**src/rtl/seq_divider.sv**
```systemverilog
// seq_divider: iterative unsigned restoring divider, one quotient bit per clock, start/done handshake
//   clk, rst (async, active-high) | start, dividend, divisor in | busy, done, quotient, remainder, div_by_zero out
module seq_divider #(
  parameter int WIDTH = 8
) (
  input  logic             clk,
  input  logic             rst,
  input  logic             start,
  input  logic [WIDTH-1:0] dividend,
  input  logic [WIDTH-1:0] divisor,
  output logic             busy,
  output logic             done,
  output logic [WIDTH-1:0] quotient,
  output logic [WIDTH-1:0] remainder,
  output logic             div_by_zero
);
  localparam int CW = $clog2(WIDTH + 1);
  typedef enum logic [1:0] {S_IDLE, S_RUN, S_DONE} state_t;
  state_t state, nxt;
  logic [CW-1:0] cnt;
  logic [WIDTH:0] pr, sh, diff, npr;
  logic [WIDTH-1:0] dvd, dvs, qs, nq;
  logic accept, last, ge, zero;
  always_comb begin
    accept = start && state != S_RUN;
    zero = divisor == '0;
    last = cnt == CW'(1);
    sh = (pr << 1) | {{WIDTH{1'b0}}, dvd[WIDTH-1]};
    diff = sh - {1'b0, dvs};
    // partial remainder stays below the divisor, so a borrow out of the subtract means sh < divisor
    ge = ~diff[WIDTH];
    npr = ge ? diff : sh;
    nq = (qs << 1) | {{(WIDTH-1){1'b0}}, ge};
    nxt = accept ? (zero ? S_DONE : S_RUN)
        : state == S_RUN ? (last ? S_DONE : S_RUN)
        : S_IDLE;
  end
  always_ff @(posedge clk or posedge rst)
    if (rst) state <= S_IDLE;
    else state <= nxt;
  always_ff @(posedge clk or posedge rst)
    if (rst) begin
      cnt <= '0;
      pr <= '0;
      dvd <= '0;
      dvs <= '0;
      qs <= '0;
      quotient <= '0;
      remainder <= '0;
      div_by_zero <= 1'b0;
    end else if (accept) begin
      cnt <= CW'(WIDTH);
      pr <= '0;
      dvd <= dividend;
      dvs <= divisor;
      qs <= '0;
      div_by_zero <= zero;
      if (zero) begin
        quotient <= '1;
        remainder <= dividend;
      end
    end else if (state == S_RUN) begin
      cnt <= cnt - CW'(1);
      pr <= npr;
      dvd <= dvd << 1;
      qs <= nq;
      if (last) begin
        quotient <= nq;
        remainder <= npr[WIDTH-1:0];
      end
    end
  assign busy = state == S_RUN;
  assign done = state == S_DONE;
endmodule

```
**config.mk**
```make
export PLATFORM = ihp-sg13g2
export DESIGN_NAME = seq_divider
export DESIGN_NICKNAME = d
export VERILOG_FILES = /design/src/rtl/seq_divider.sv
export SDC_FILE = /design/constraint.sdc
export NUM_CORES = 1
export LEC_CHECK = 0
export ABC_CLOCK_PERIOD_IN_PS = 2080
export BUFFER_PORTS_ARGS = -buffer_cell sg13g2_buf_1
export CORE_AREA = 18 18 122 125
export CTS_BUF_LIST = sg13g2_buf_4 sg13g2_buf_8
export DETAILED_ROUTE_END_ITERATION = 12
export DIE_AREA = 0 0 140 143
export PLACE_DENSITY = 0.79
export SLEW_MARGIN = 20
export SYNTH_ARGS = -nofsm -noshare
export SYNTH_HDL_FRONTEND = slang
export SYNTH_SLANG_ARGS = --single-unit
```
**constraint.sdc**
```tcl
create_clock -name clk -period 2.08 [get_ports clk]
set_clock_uncertainty 0.15 [all_clocks]
set_input_delay 0.312 -clock clk [delete_from_list [all_inputs] [get_ports clk]]
set_output_delay 0.312 -clock clk [all_outputs]
set_load 0.1 [all_outputs]
```
---- Word level (Yosys, flattened, before mapping) ----
Cells that the tools add are included.
word-level totals
  logic and storage cells ................. 45
  register bits after elaboration ......... 54
  input bits .............................. 19
  output and inout bits ................... 19
operators by class
  reductions and logical operators ........ 5
  mux-type cells .......................... 21
  bitwise gates (word level) .............. 3
  equal/unequal tests ..................... 5
  $add $sub $neg .......................... 2
operators by type and width
  operator               number
  $mux W8                13
  $mux W7                2
  $or A9 B1 Y9           1
  $sub A9 B8 Y9          1
  $logic_not A8 Y1       1
  $mux W2                4
  $mux W4                2
  $or A8 B1 Y8           1
  $eq A4 B1 Y1 const B   1
  $ne A2 B1 Y1 const B   2
  $reduce_bool A2 Y1     2
  $sub A4 B1 Y4 const B  1
  $reduce_and A3 Y1      1
  $eq A2 B1 Y1 const B   1
  $eq A2 B2 Y1 const B   1
  $logic_and A1 B1 Y1    1
  $not A1 Y1             1

---- Depth between registers and ports, before layout ----
Gate-level depths: netlist of the first run.
  depth in word-level cells ............... 7
  gate-level depth with buffers ........... 10
  depth with buffers taken out ............ 8

---- Worst setup path before layout of the first run ----
OpenSTA, ideal clock, no wires.
  path kind ............................... register to register
  from .................................... reg pr[4]
  to ...................................... reg remainder[7]
  setup slack ............................. 0.465 ns
  arrival time ............................ 1.326 ns
  stages on the path, launching flop included .. 8
  data required time ...................... 1.791 ns
  path buffers ............................ 0
  setup time .............................. 0.139 ns
  period minus slack after synthesis ...... 1.615 ns
  cells stage by stage .................... dfrbpq_1 nand2b_2 a21o_2 o21ai_1 mux2_2 nor3_2 mux2_1 a221oi_1
between the ends
  word-level cells in the longest chain between the ends .. 6
ends and longest elaborated chain
  what                    line  source
  from (decl)             21    logic [WIDTH:0] pr, sh, diff, npr;
  from (signal assigned)  64    pr <= npr;
  $or A9 B1 Y9            28    sh = (pr << 1) | {{WIDTH{1'b0}}, dvd[WIDTH-1]};
  $sub A9 B8 Y9           29    diff = sh - {1'b0, dvs};
  $mux W8                 32    npr = ge ? diff : sh;
  $mux W8                 67    if (last) begin
  $mux W8                 62    end else if (state == S_RUN) begin
  $mux W8                 51    end else if (accept) begin
  to (signal assigned)    60    remainder <= dividend;
  to (signal assigned)    69    remainder <= npr[WIDTH-1:0];
  to (decl)               14    output logic [WIDTH-1:0] remainder,
Every way passes these cells. The select of a mux whose other input is x is not followed.
A chain may end at the register's enable or synchronous reset.

---- Worst setup path after layout of the first run ----
  from .................................... reg dvd[7]
  to ...................................... reg remainder[1]
between the ends
  word-level cells in the longest chain between the ends .. 6
ends and longest elaborated chain
  what                    line  source
  from (decl)             22    logic [WIDTH-1:0] dvd, dvs, qs, nq;
  from (signal assigned)  54    dvd <= dividend;
  from (signal assigned)  65    dvd <= dvd << 1;
  $or A9 B1 Y9            28
  $sub A9 B8 Y9           29
  $mux W8                 32
  $mux W8                 67
  $mux W8                 62
  $mux W8                 51
Every way passes these cells. The select of a mux whose other input is x is not followed.

==> qor.csv, run 1 <==
stage,metric,value,unit
yosys,cell taking the most area after synthesis,dfrbpq_1,
floorplan,die area,0.0200,mm²
clock_tree,TritonCTS Buffers,9,
power,Peak VDD IR,5.28,mV
worst_setup_path,slack of the worst reg-to-reg path,120,ps
timing,Rel. slew slack,82.2,%
clock_tree,clock latency at the later pin of the worst-skew pair,230,ps
floorplan,die height,143,µm
yosys,synthesis-stage register bit count,54,
floorplan,Well Taps,0,
yosys,Synth top area share,43.6,%
placement,Port-buffer cells,37,
timing,max-fanout violation count,0,
worst_setup_path,startpoint types,flop,
route,routed wl Metal4,451,µm
clock_tree,CTS tree,done,
clock_tree,clock tree buffer depth,2,
timing,Worst Tran Pin Value,446,ps
floorplan,initial core utilization,55.3,%
min_path,Hold Path Stages,3,
status,outcome,"finished, final reports clean",
worst_setup_path,Worst Path Max Fanout,8,
yosys,cell count after synthesis,396,
timing,total negative slack,0,ps
timing,Fin Hold WS,115,ps
global_route,first-pass GRT wire length,18700,µm
cells_and_area,post-route cell area,0.00652,mm²
min_path,HP Class,input pin to flop,
cells_and_area,"most common cell after layout, fill and taps aside",buf_1,
floorplan,row count,28,
worst_setup_path,Worst Path Arrival,1910,ps
timing,Final Max Slew Viols,0,
global_route,initial antenna violation count,0,
yosys,Synthesis Warnings,1,
placement,Placement Cell Area,0.00637,mm²
cells_and_area,share of cells above drive strength 1,5.81,%
timing,RSZ-0062 raised after global routing,no,
worst_setup_path,RR Endpoint,remainder[1]$_DFFE_PP0P_,
global_route,grt ovf,0,
route,Max Used Layer,Metal4,
placement,GP Congestion,0.475,
cells_and_area,nets@finish,484,
yosys,synth unique cells,38,
yosys,"Seq/Total Area, Yosys",43.6,%
route,# DRC,0,
yosys,Post-Syn Nets,415,
floorplan,Chip Width,140,µm
clock_tree,CTS Sinks,54,
route,post-route ant nets,0,
route,mean routed wirelength per cell,24.4,µm
timing,Tcrit/Tclk final,94.3,%
cells_and_area,Area Overhead vs Synth,7.57,%
route,Vias,3050,
placement,dpl cells,453,
clock_tree,"Hold-fix buffers, CTS",0,
floorplan,total core area,0.0110,mm²
route,DR WL Metal3,5010,µm
global_route,GR Util All Layers,8.15,%
yosys,"Top FF cell, synth",dfrbpq_1,
power,total power,5.49,mW
yosys,Mapped Area,0.00607,mm²
global_route,vias in the first global route,3015,
route,final WL,11400,µm
clock_tree,Clock Pin Slew Worst Setup and Hold Paths,50,ps
worst_setup_path,R2R depth,8,
timing,"Hold Vio Cnt, Final",0,
route,Starting DRT DRC Count,228,
yosys,Synth Area per Inst,15.3,µm²
floorplan,Ports,38,
min_path,Hold Path End,dvd[0]$_DFFE_PP0P_,
global_route,largest net degree at the start of global routing,9,
route,via/cell ratio,6.56,
cells_and_area,final std cells w/o fill,465,
yosys,synth top area cells,"dfrbpq_1 (44%), o21ai_1 (5.1%), mux2_1 (3.9%), nor3_1 (3.6%), nor2b_1 (3.3%)",
clock_tree,H-tree Lvls,3,
power,Pwr Density,841,mW/mm²
worst_setup_path,reg-to-reg critical path startpoint,dvd[7]$_DFFE_PP0P_,
clock_tree,Root Buffer,buf_4,
worst_setup_path,CP endpoint kind,flop,
worst_setup_path,worst endpoint required time,2030,ps
route,DRT Metal2 WL,5900,µm
timing,setup violators final,0,
run,Max-cap violations,0,
cells_and_area,"commonest cells after routing, fill and taps aside","buf_1 (79), dfrbpq_1 (54), o21ai_1 (34), inv_1 (26), nand2_1 (26)",
worst_setup_path,"Worst Path Class, Setup",flop to flop,
clock_tree,Resize count post-CTS,0,
route,number of iterations in the first detailed-routing pass,4,
placement,dpl hpwl,8900,µm
min_path,Hold Startpoint,dividend[0],
power,Leakage,304,nW
cells_and_area,FILL cells,605,
timing,Max Freq,510,MHz
timing,minimum clock period,1960,ps
cells_and_area,n_diodes,0,
final cells by class:
| type | instances | area [µm²] | area share, % |
|---|---|---|---|
| Clock inverter | 2 | 10.9 | 0.167 |
| Sequential cell | 54 | 2650 | 40.5 |
| Multi-Input combinational cell | 291 | 2960 | 45.4 |
| Timing Repair Buffer | 84 | 635 | 9.73 |
| Inverter | 25 | 138 | 2.11 |
| Clock buffer | 9 | 131 | 2.00 |
metrics by stage:
step                      setup WS (ps)  util [%]
after floorplan                     464         -
after global placement              189      58.0
after detailed placement            108      58.0
after CTS                           106      59.3
after global routing               11.8      59.5
final                               119      59.5
how the worst max path moves through the flow:
stage | startpoint | endpoint | slack [ps] | cells after the start
after global placement | dvd[7]$_DFFE_PP0P_ | remainder[1]$_DFFE_PP0P_ | 190 | 8
after detailed placement | pr[1]$_DFFE_PP0P_ | remainder[1]$_DFFE_PP0P_ | 110 | 8
after floorplan | rst | cnt[0]$_DFFE_PP0P_ | 460 | 1
final | dvd[7]$_DFFE_PP0P_ | remainder[1]$_DFFE_PP0P_ | 120 | 8
after CTS | pr[1]$_DFFE_PP0P_ | remainder[1]$_DFFE_PP0P_ | 110 | 8
after global routing | dvd[7]$_DFFE_PP0P_ | remainder[6]$_DFFE_PP0P_ | 10 | 8
metal layers:
metal	track usage, %	vias to the layer above
Metal2	21.9	1390
Metal3	12.1	97
Metal4	0	0
Metal1	-	1563
Metal5	0	-
report_power, final:
part | internal, mW | switching, mW
combinational | 0.993 | 1.80
sequential | 2.07 | 0.248
clock | 0.163 | 0.220
flip-flops by register name (all words and copies together), names as in the netlist:
signal       cells
div_by_zero      1
pr               8
cnt              4
quotient         8
state            2
dvs              8
dvd              8
qs               7
remainder        8
synth_stat cells (12+ instances only):
cell,n
nor2b_1,22
and2_1,13
o21ai_1,34
inv_1,24
dfrbpq_1,54
nor2_1,23
nand4_1,14
a21oi_1,21
a22oi_1,12
buf_1,16
nand2_1,26
mux2_1,13
nand3_1,17
nor3_1,24
nand2b_1,15
cells by family (layout without fill, tap and decap cells):
| family | after synthesis | in the layout | synth area share (%) |
|---|---|---|---|
| multiplexers | 14 | 14 | 4.22 |
| AO/OA/AOI/OAI | 79 | 79 | 13.1 |
| AND/OR/NAND/NOR | 189 | 189 | 29.4 |
| XOR/XNOR | 9 | 9 | 2.15 |
| flip-flops | 54 | 54 | 43.6 |
| buffers and inverters | 51 | 120 | 7.51 |
worst max-delay path: stages, from the launching register on:
cell      delay, ps
dfrbpq_1        240
nor2b_2         110
a221oi_1        190
nand4_1         320
a221oi_1        260
nand2b_2        190
buf_1           180
nor4_1           90
nor3_1          100
what timing repair did:
action	4_1_cts	5_1_grt
setup buffers	0	1
endpoints found under the setup margin	0	6
hold endpoints to repair	0	0
(Power assumes the default switching activity.)
==> run 2, diff against run 1 <==
- PLACE_DENSITY: 0.79 -> unset
- PLACE_DENSITY_LB_ADDON: unset -> 0.3
==> run 2 against run 1 <==
Net effect: sequential power about the same; via count increased by 2.9%; non-clock buffer count down 2; flip-flop and latch count unchanged; total power is 0.14% higher; global-route usage rose by 0.31 points; setup slack improved by 25 ps; final cell count is 0.43% lower; clock power is 2% higher.
==> qor.csv, run 2 (synthesized netlist as in run 1, its figures left out) <==
stage,metric,value,unit,change
status,outcome,"finished, final reports clean",,unchanged
floorplan,row count,28,,unchanged
cells_and_area,"most common cell after layout, fill and taps aside",buf_1,,unchanged
cells_and_area,Layout Utilization,59.2,%,was 59.5%
worst_setup_path,CP startpoint,pr[4]$_DFFE_PP0P_,,was dvd[7]$_DFFE_PP0P_
worst_setup_path,worst endpoint required time,2010,ps,was 2030 ps
clock_tree,clock latency at the later pin of the worst-skew pair,240,ps,was 230 ps
worst_setup_path,Worst Path Arrival,1860,ps,was 1910 ps
timing,Worst Tran Pin Value,429,ps,was 446 ps
timing,total negative slack,0,ps,unchanged
global_route,vias in the first global route,3050,,"was 3,015"
route,via/cell ratio,6.78,,was 6.56
clock_tree,clock tree buffer depth,2,,unchanged
min_path,Hold Startpoint,divisor[7],,was dividend[0]
global_route,GR Util All Layers,8.46,%,was 8.15%
timing,setup violators final,0,,unchanged
power,Pwr Density,846,mW/mm²,was 841 mW/mm²
floorplan,initial core utilization,55.3,%,unchanged
timing,max-fanout violation count,0,,unchanged
clock_tree,"Hold-fix buffers, CTS",0,,unchanged
floorplan,Ports,38,,unchanged
floorplan,die area,0.0200,mm²,unchanged
cells_and_area,"commonest cells after routing, fill and taps aside","buf_1 (80), dfrbpq_1 (54), o21ai_1 (34), inv_1 (26), nand2_1 (26)",,"was buf_1 (79), dfrbpq_1 (54), o21ai_1 (34), inv_1 (26), nand2_1 (26)"
clock_tree,Resize count post-CTS,0,,unchanged
cells_and_area,nets@finish,482,,was 484
floorplan,Chip Width,140,µm,unchanged
placement,dpl hpwl,9220,µm,was 8900 µm
global_route,grt ovf,0,,unchanged
timing,Final Max Slew Viols,0,,unchanged
run,Max-cap violations,0,,unchanged
clock_tree,H-tree Lvls,3,,unchanged
route,post-route ant nets,0,,unchanged
worst_setup_path,startpoint types,flop,,unchanged
timing,"Hold Vio Cnt, Final",0,,unchanged
route,# DRC,0,,unchanged
worst_setup_path,CP endpoint kind,flop,,unchanged
cells_and_area,FILL cells,602,,was 605
route,final WL,11900,µm,"was 11,400 µm"
timing,Rel. slew slack,82.9,%,was 82.2%
clock_tree,CTS Sinks,54,,unchanged
clock_tree,CTS tree,done,,unchanged
worst_setup_path,reg-to-reg critical path startpoint,pr[4]$_DFFE_PP0P_,,was dvd[7]$_DFFE_PP0P_
timing,Tcrit/Tclk final,93.0,%,was 94.3%
floorplan,total core area,0.0110,mm²,unchanged
global_route,first-pass GRT wire length,19200,µm,"was 18,700 µm"
clock_tree,Root Buffer,buf_4,,unchanged
floorplan,die height,143,µm,unchanged
route,Vias,3138,,"was 3,050"
clock_tree,TritonCTS Buffers,9,,unchanged
floorplan,Well Taps,0,,unchanged
route,number of iterations in the first detailed-routing pass,4,,unchanged
placement,GP Congestion,0.487,,was 0.475
route,Starting DRT DRC Count,270,,was 228
worst_setup_path,Worst Path Max Fanout,8,,unchanged
cells_and_area,Area Overhead vs Synth,7.15,%,was 7.57%
placement,Port-buffer cells,37,,unchanged
min_path,HP Class,input pin to flop,,unchanged
global_route,initial antenna violation count,0,,unchanged
clock_tree,Clock Pin Slew Worst Setup and Hold Paths,50,ps,about the same
power,Leakage,308,nW,was 304 nW
cells_and_area,share of cells above drive strength 1,5.18,%,was 5.81%
worst_setup_path,"Worst Path Class, Setup",flop to flop,,unchanged
timing,minimum clock period,1940,ps,was 1960 ps
power,Peak VDD IR,5.73,mV,was 5.28 mV
timing,Max Freq,517,MHz,was 510 MHz
route,mean routed wirelength per cell,25.7,µm,was 24.4 µm
global_route,largest net degree at the start of global routing,9,,unchanged
cells_and_area,n_diodes,0,,unchanged
timing,RSZ-0062 raised after global routing,no,,unchanged
==> run 2: changes by cell type in the layout (fill, tap and decap cells not counted), sizes merged <==
cell	previous run	this run
buf	93	91
==> run 2: path summary, 6_finish.rpt <==
kind	cells after the start	slack, ps	end
max	8	140	remainder[6]$_DFFE_PP0P_
min	2	120	dvs[7]$_DFFE_PP0P_
max reg2reg	8	140	remainder[6]$_DFFE_PP0P_
min reg2reg	2	140	quotient[3]$_DFFE_PP0P_
max in group asynchronous	4	1040	pr[3]$_DFFE_PP0P_
min in group asynchronous	2	180	dvd[2]$_DFFE_PP0P_
==> run 2: metrics by stage <==
step	instance area [µm²]	worst slack, ps	total power, mW	cells	hold WS [ps]
floorplan	6070	464	4.74	396	110
global placement	6320	114	4.97	449	116
detailed placement	6320	82.1	5.03	449	126
CTS	6460	61.2	5.42	460	107
global route	6500	22.8	5.86	463	97.9
finish	6500	145	5.50	463	115
==> run 2: layer usage <==
| metal | routed length [µm] | track usage (%) | vias up |
|---|---|---|---|
| Metal5 | 0 | 0 | - |
| Metal4 | 761 | 0.506 | 0 |
| Metal3 | 5310 | 12.7 | 122 |
| Metal2 | 5830 | 22.0 | 1449 |
| Metal1 | - | - | 1567 |
==> run 2: what timing repair did <==
item                                    CTS  global route
setup buffers                             0             3
endpoints found under the hold margin     0             0
endpoints found under the setup margin    0            15
==> run 2: power by group <==
part	internal, mW	switching, mW	total, mW
Sequential	2.07	0.251	2.32
Clock	0.163	0.229	0.392
Combinational	0.962	1.83	2.79
Total	3.19	2.31	5.50
==> run 2: layout make-up <==
| cell class | instances | area (µm²) | share of cell area (%) |
|---|---|---|---|
| multi-input combinational | 291 | 2960 | 45.6 |
| clock inverter | 2 | 10.9 | 0.168 |
| timing repair buffer | 82 | 610 | 9.38 |
| sequential | 54 | 2650 | 40.7 |
| inverter | 25 | 138 | 2.12 |
| clock buffer | 9 | 131 | 2.01 |
==> run 2: worst max-delay path: stages (launching register included) <==
cell      delay, ps
dfrbpq_1        250
nand2b_2        150
a21o_2          180
o21ai_1         250
a21o_2          150
and4_1          230
buf_1           150
a21oi_1          80
nor4_1          190
==> run 3, diff against run 2 <==
- BUFFER_PORTS_ARGS: -buffer_cell sg13g2_buf_1 -> unset
- CORE_AREA: 18 18 122 125 -> 18 18 151 154
- DIE_AREA: 0 0 140 143 -> 0 0 169 172
- DONT_BUFFER_PORTS: unset -> 1
==> run 3 against run 2 <==
Net effect: worst hold slack got worse by 83 ps; non-clock buffer count fell by 37; sequential share of layout area rose by 1.8 points; die area rose by 45%; sequential power rose by 21%; maximum frequency rose by 1.4%; cell area fell by 4.2%; clock power rose by 1%; via count fell by 6.3%.
==> qor.csv, run 3 (synthesized netlist as in run 1, its figures left out) <==
stage,metric,value,unit,change
route,via/cell ratio,6.90,,was 6.78
clock_tree,CTS tree,done,,unchanged
cells_and_area,nets@finish,445,,was 482
global_route,grt Metal3 use,9.35,%,was 12.7%
run,Max-cap violations,0,,unchanged
timing,"Hold Vio Cnt, Final",0,,unchanged
status,outcome,"finished, final reports clean",,unchanged
global_route,vias in the first global route,2875,,"was 3,050"
floorplan,Well Taps,0,,unchanged
clock_tree,clock latency at the later pin of the worst-skew pair,240,ps,about the same
power,combinational share of power,41.0,%,was 50.7%
timing,total negative slack,0,ps,unchanged
route,Starting DRT DRC Count,143,,was 270
floorplan,die height,172,µm,was 143 µm
route,mean routed wirelength per cell,28.5,µm,was 25.7 µm
global_route,largest net degree at the start of global routing,36,,was 9
timing,max-fanout violation count,0,,unchanged
power,Peak VDD IR,8.15,mV,was 5.73 mV
global_route,grt ovf,0,,unchanged
placement,GP Congestion,0.486,,was 0.487
route,post-route ant nets,0,,unchanged
clock_tree,clock tree buffer depth,2,,unchanged
worst_setup_path,worst endpoint required time,2040,ps,was 2010 ps
power,P_int,3.15,mW,was 3.19 mW
power,Clk pwr share,7.3,%,was 7.1%
placement,Port-buffer cells,0,,was 37
floorplan,die area,0.0291,mm²,was 0.0200 mm²
route,Vias,2940,,"was 3,138"
cells_and_area,Layout Utilization,35.5,%,was 59.2%
route,final WL,12100,µm,"was 11,900 µm"
timing,setup violators final,0,,unchanged
clock_tree,H-tree Lvls,3,,unchanged
min_path,HP Class,input pin to flop,,unchanged
route,number of iterations in the first detailed-routing pass,4,,unchanged
cells_and_area,"commonest cells after routing, fill and taps aside","dfrbpq_1 (54), buf_1 (42), o21ai_1 (34), inv_1 (26), nand2_1 (26)",,"was buf_1 (80), dfrbpq_1 (54), o21ai_1 (34), inv_1 (26), nand2_1 (26)"
cells_and_area,n_diodes,0,,unchanged
global_route,first-pass GRT wire length,18900,µm,"was 19,200 µm"
worst_setup_path,startpoint types,flop,,unchanged
global_route,GR Util All Layers,5.73,%,was 8.46%
cells_and_area,share of cells above drive strength 1,5.87,%,was 5.18%
clock_tree,"Hold-fix buffers, CTS",0,,unchanged
floorplan,row count,35,,was 28
timing,Worst Tran Pin Value,510,ps,was 429 ps
timing,Rel. slew slack,79.7,%,was 82.9%
global_route,Metal2 Track Usage GR,14.2,%,was 22.0%
clock_tree,CTS Sinks,54,,unchanged
timing,RSZ-0062 raised after global routing,no,,unchanged
global_route,GRT Max-Usage Layer,Metal2,,unchanged
placement,dpl hpwl,9390,µm,was 9220 µm
clock_tree,Resize count post-CTS,0,,unchanged
power,Leakage,724,nW,was 308 nW
global_route,initial antenna violation count,0,,unchanged
cells_and_area,Area Overhead vs Synth,2.66,%,was 7.15%
timing,Final Max Slew Viols,0,,unchanged
power,Sw Share,42.1,%,was 41.9%
global_route,GR Util Metal4,0,%,was 0.506%
cells_and_area,"most common cell after layout, fill and taps aside",dfrbpq_1,,was buf_1
timing,Tcrit/Tclk final,91.7,%,was 93.0%
floorplan,initial core utilization,34.6,%,was 55.3%
worst_setup_path,"Worst Path Class, Setup",flop to flop,,unchanged
worst_setup_path,Worst Path Arrival,1870,ps,was 1860 ps
min_path,Hold Path Stages,2,,unchanged
worst_setup_path,CP endpoint kind,flop,,unchanged
power,Sw Pwr,2.29,mW,was 2.31 mW
clock_tree,Root Buffer,buf_4,,unchanged
floorplan,total core area,0.0175,mm²,was 0.0110 mm²
power,Pwr Density,873,mW/mm²,was 846 mW/mm²
floorplan,Ports,38,,unchanged
floorplan,Chip Width,169,µm,was 140 µm
clock_tree,Clock Pin Slew Worst Setup and Hold Paths,60,ps,was 50 ps
timing,Max Freq,524,MHz,was 517 MHz
route,# DRC,0,,unchanged
timing,minimum clock period,1910,ps,was 1940 ps
worst_setup_path,Worst Path Max Fanout,8,,unchanged
worst_setup_path,R2R depth,10,,was 8
clock_tree,TritonCTS Buffers,9,,unchanged
power,sequential power share,51.7,%,was 42.2%
[run 3: cell types whose count changed in the layout (fill, tap and decap cells not counted), sizes merged]
cell / before / now
buf: 91 / 54
[run 3: per-layer routing]
layer | vias to the layer above | wire length (µm)
Metal5 | - | 0
Metal4 | 0 | 397
Metal3 | 72 | 5600
Metal2 | 1380 | 6130
Metal1 | 1488 | -
[run 3: final timing paths]
check	from	to	slack, ps
max in group asynchronous	rst	dvs[4]$_DFFE_PP0P_	1100
setup / recovery	pr[4]$_DFFE_PP0P_	remainder[1]$_DFFE_PP0P_	170
min in group asynchronous	rst	cnt[3]$_DFFE_PP0P_	160
hold reg to reg	dvd[1]$_DFFE_PP0P_	dvd[2]$_DFFE_PP0P_	140
setup reg to reg	pr[4]$_DFFE_PP0P_	remainder[1]$_DFFE_PP0P_	170
hold / removal	dividend[0]	dvd[0]$_DFFE_PP0P_	30
[run 3: timing repair]
item / 4_1_cts / 5_1_grt
setup buffers: 0 / 6
hold endpoints to repair: 0 / 0
setup endpoints to repair: 0 / 9
[run 3: final cells by class]
class                   instances  area, µm²
fillers                      1160      11300
inverters                      25        138
repair buffers                 45        337
clock buffers                   9        131
clock inverters                 2       10.9
multi-input cells             291       2960
flip-flops and latches         54       2650
[run 3: stage by stage]
| step | total power, mW | hold WS, ps | std cells | instance area [µm²] | setup slack, ps |
|---|---|---|---|---|---|
| floorplan | 4.74 | 110 | 396 | 6070 | 464 |
| global route | 5.76 | 9.76 | 426 | 6230 | 37.3 |
| CTS | 5.38 | 20.4 | 420 | 6170 | 77.6 |
| finish | 5.44 | 32.6 | 426 | 6230 | 172 |
| global placement | 4.94 | 117 | 409 | 6030 | 168 |
| detailed placement | 4.98 | 124 | 409 | 6030 | 101 |
[run 3: power groups by stage]
stage / logic (mW) / clock network (mW) / registers, mW
6_report: 2.23 / 0.396 / 2.81
5_1_grt: 2.45 / 0.443 / 2.87
4_1_cts: 2.15 / 0.406 / 2.82
3_5_place_dp: 2.13 / 0 / 2.84
3_3_place_gp: 2.11 / 0 / 2.83
2_1_floorplan: 1.97 / 0 / 2.77
[run 3: critical path, stage by stage (launching register included)]
cell and delay [ps]:
dfrbpq_1 250, nand2b_2 140, a21o_2 180, o21ai_1 110, buf_2 130, nand4_1 140
nand4_1 90, buf_1 160, buf_1 210, nor4_1 100, nor3_1 100
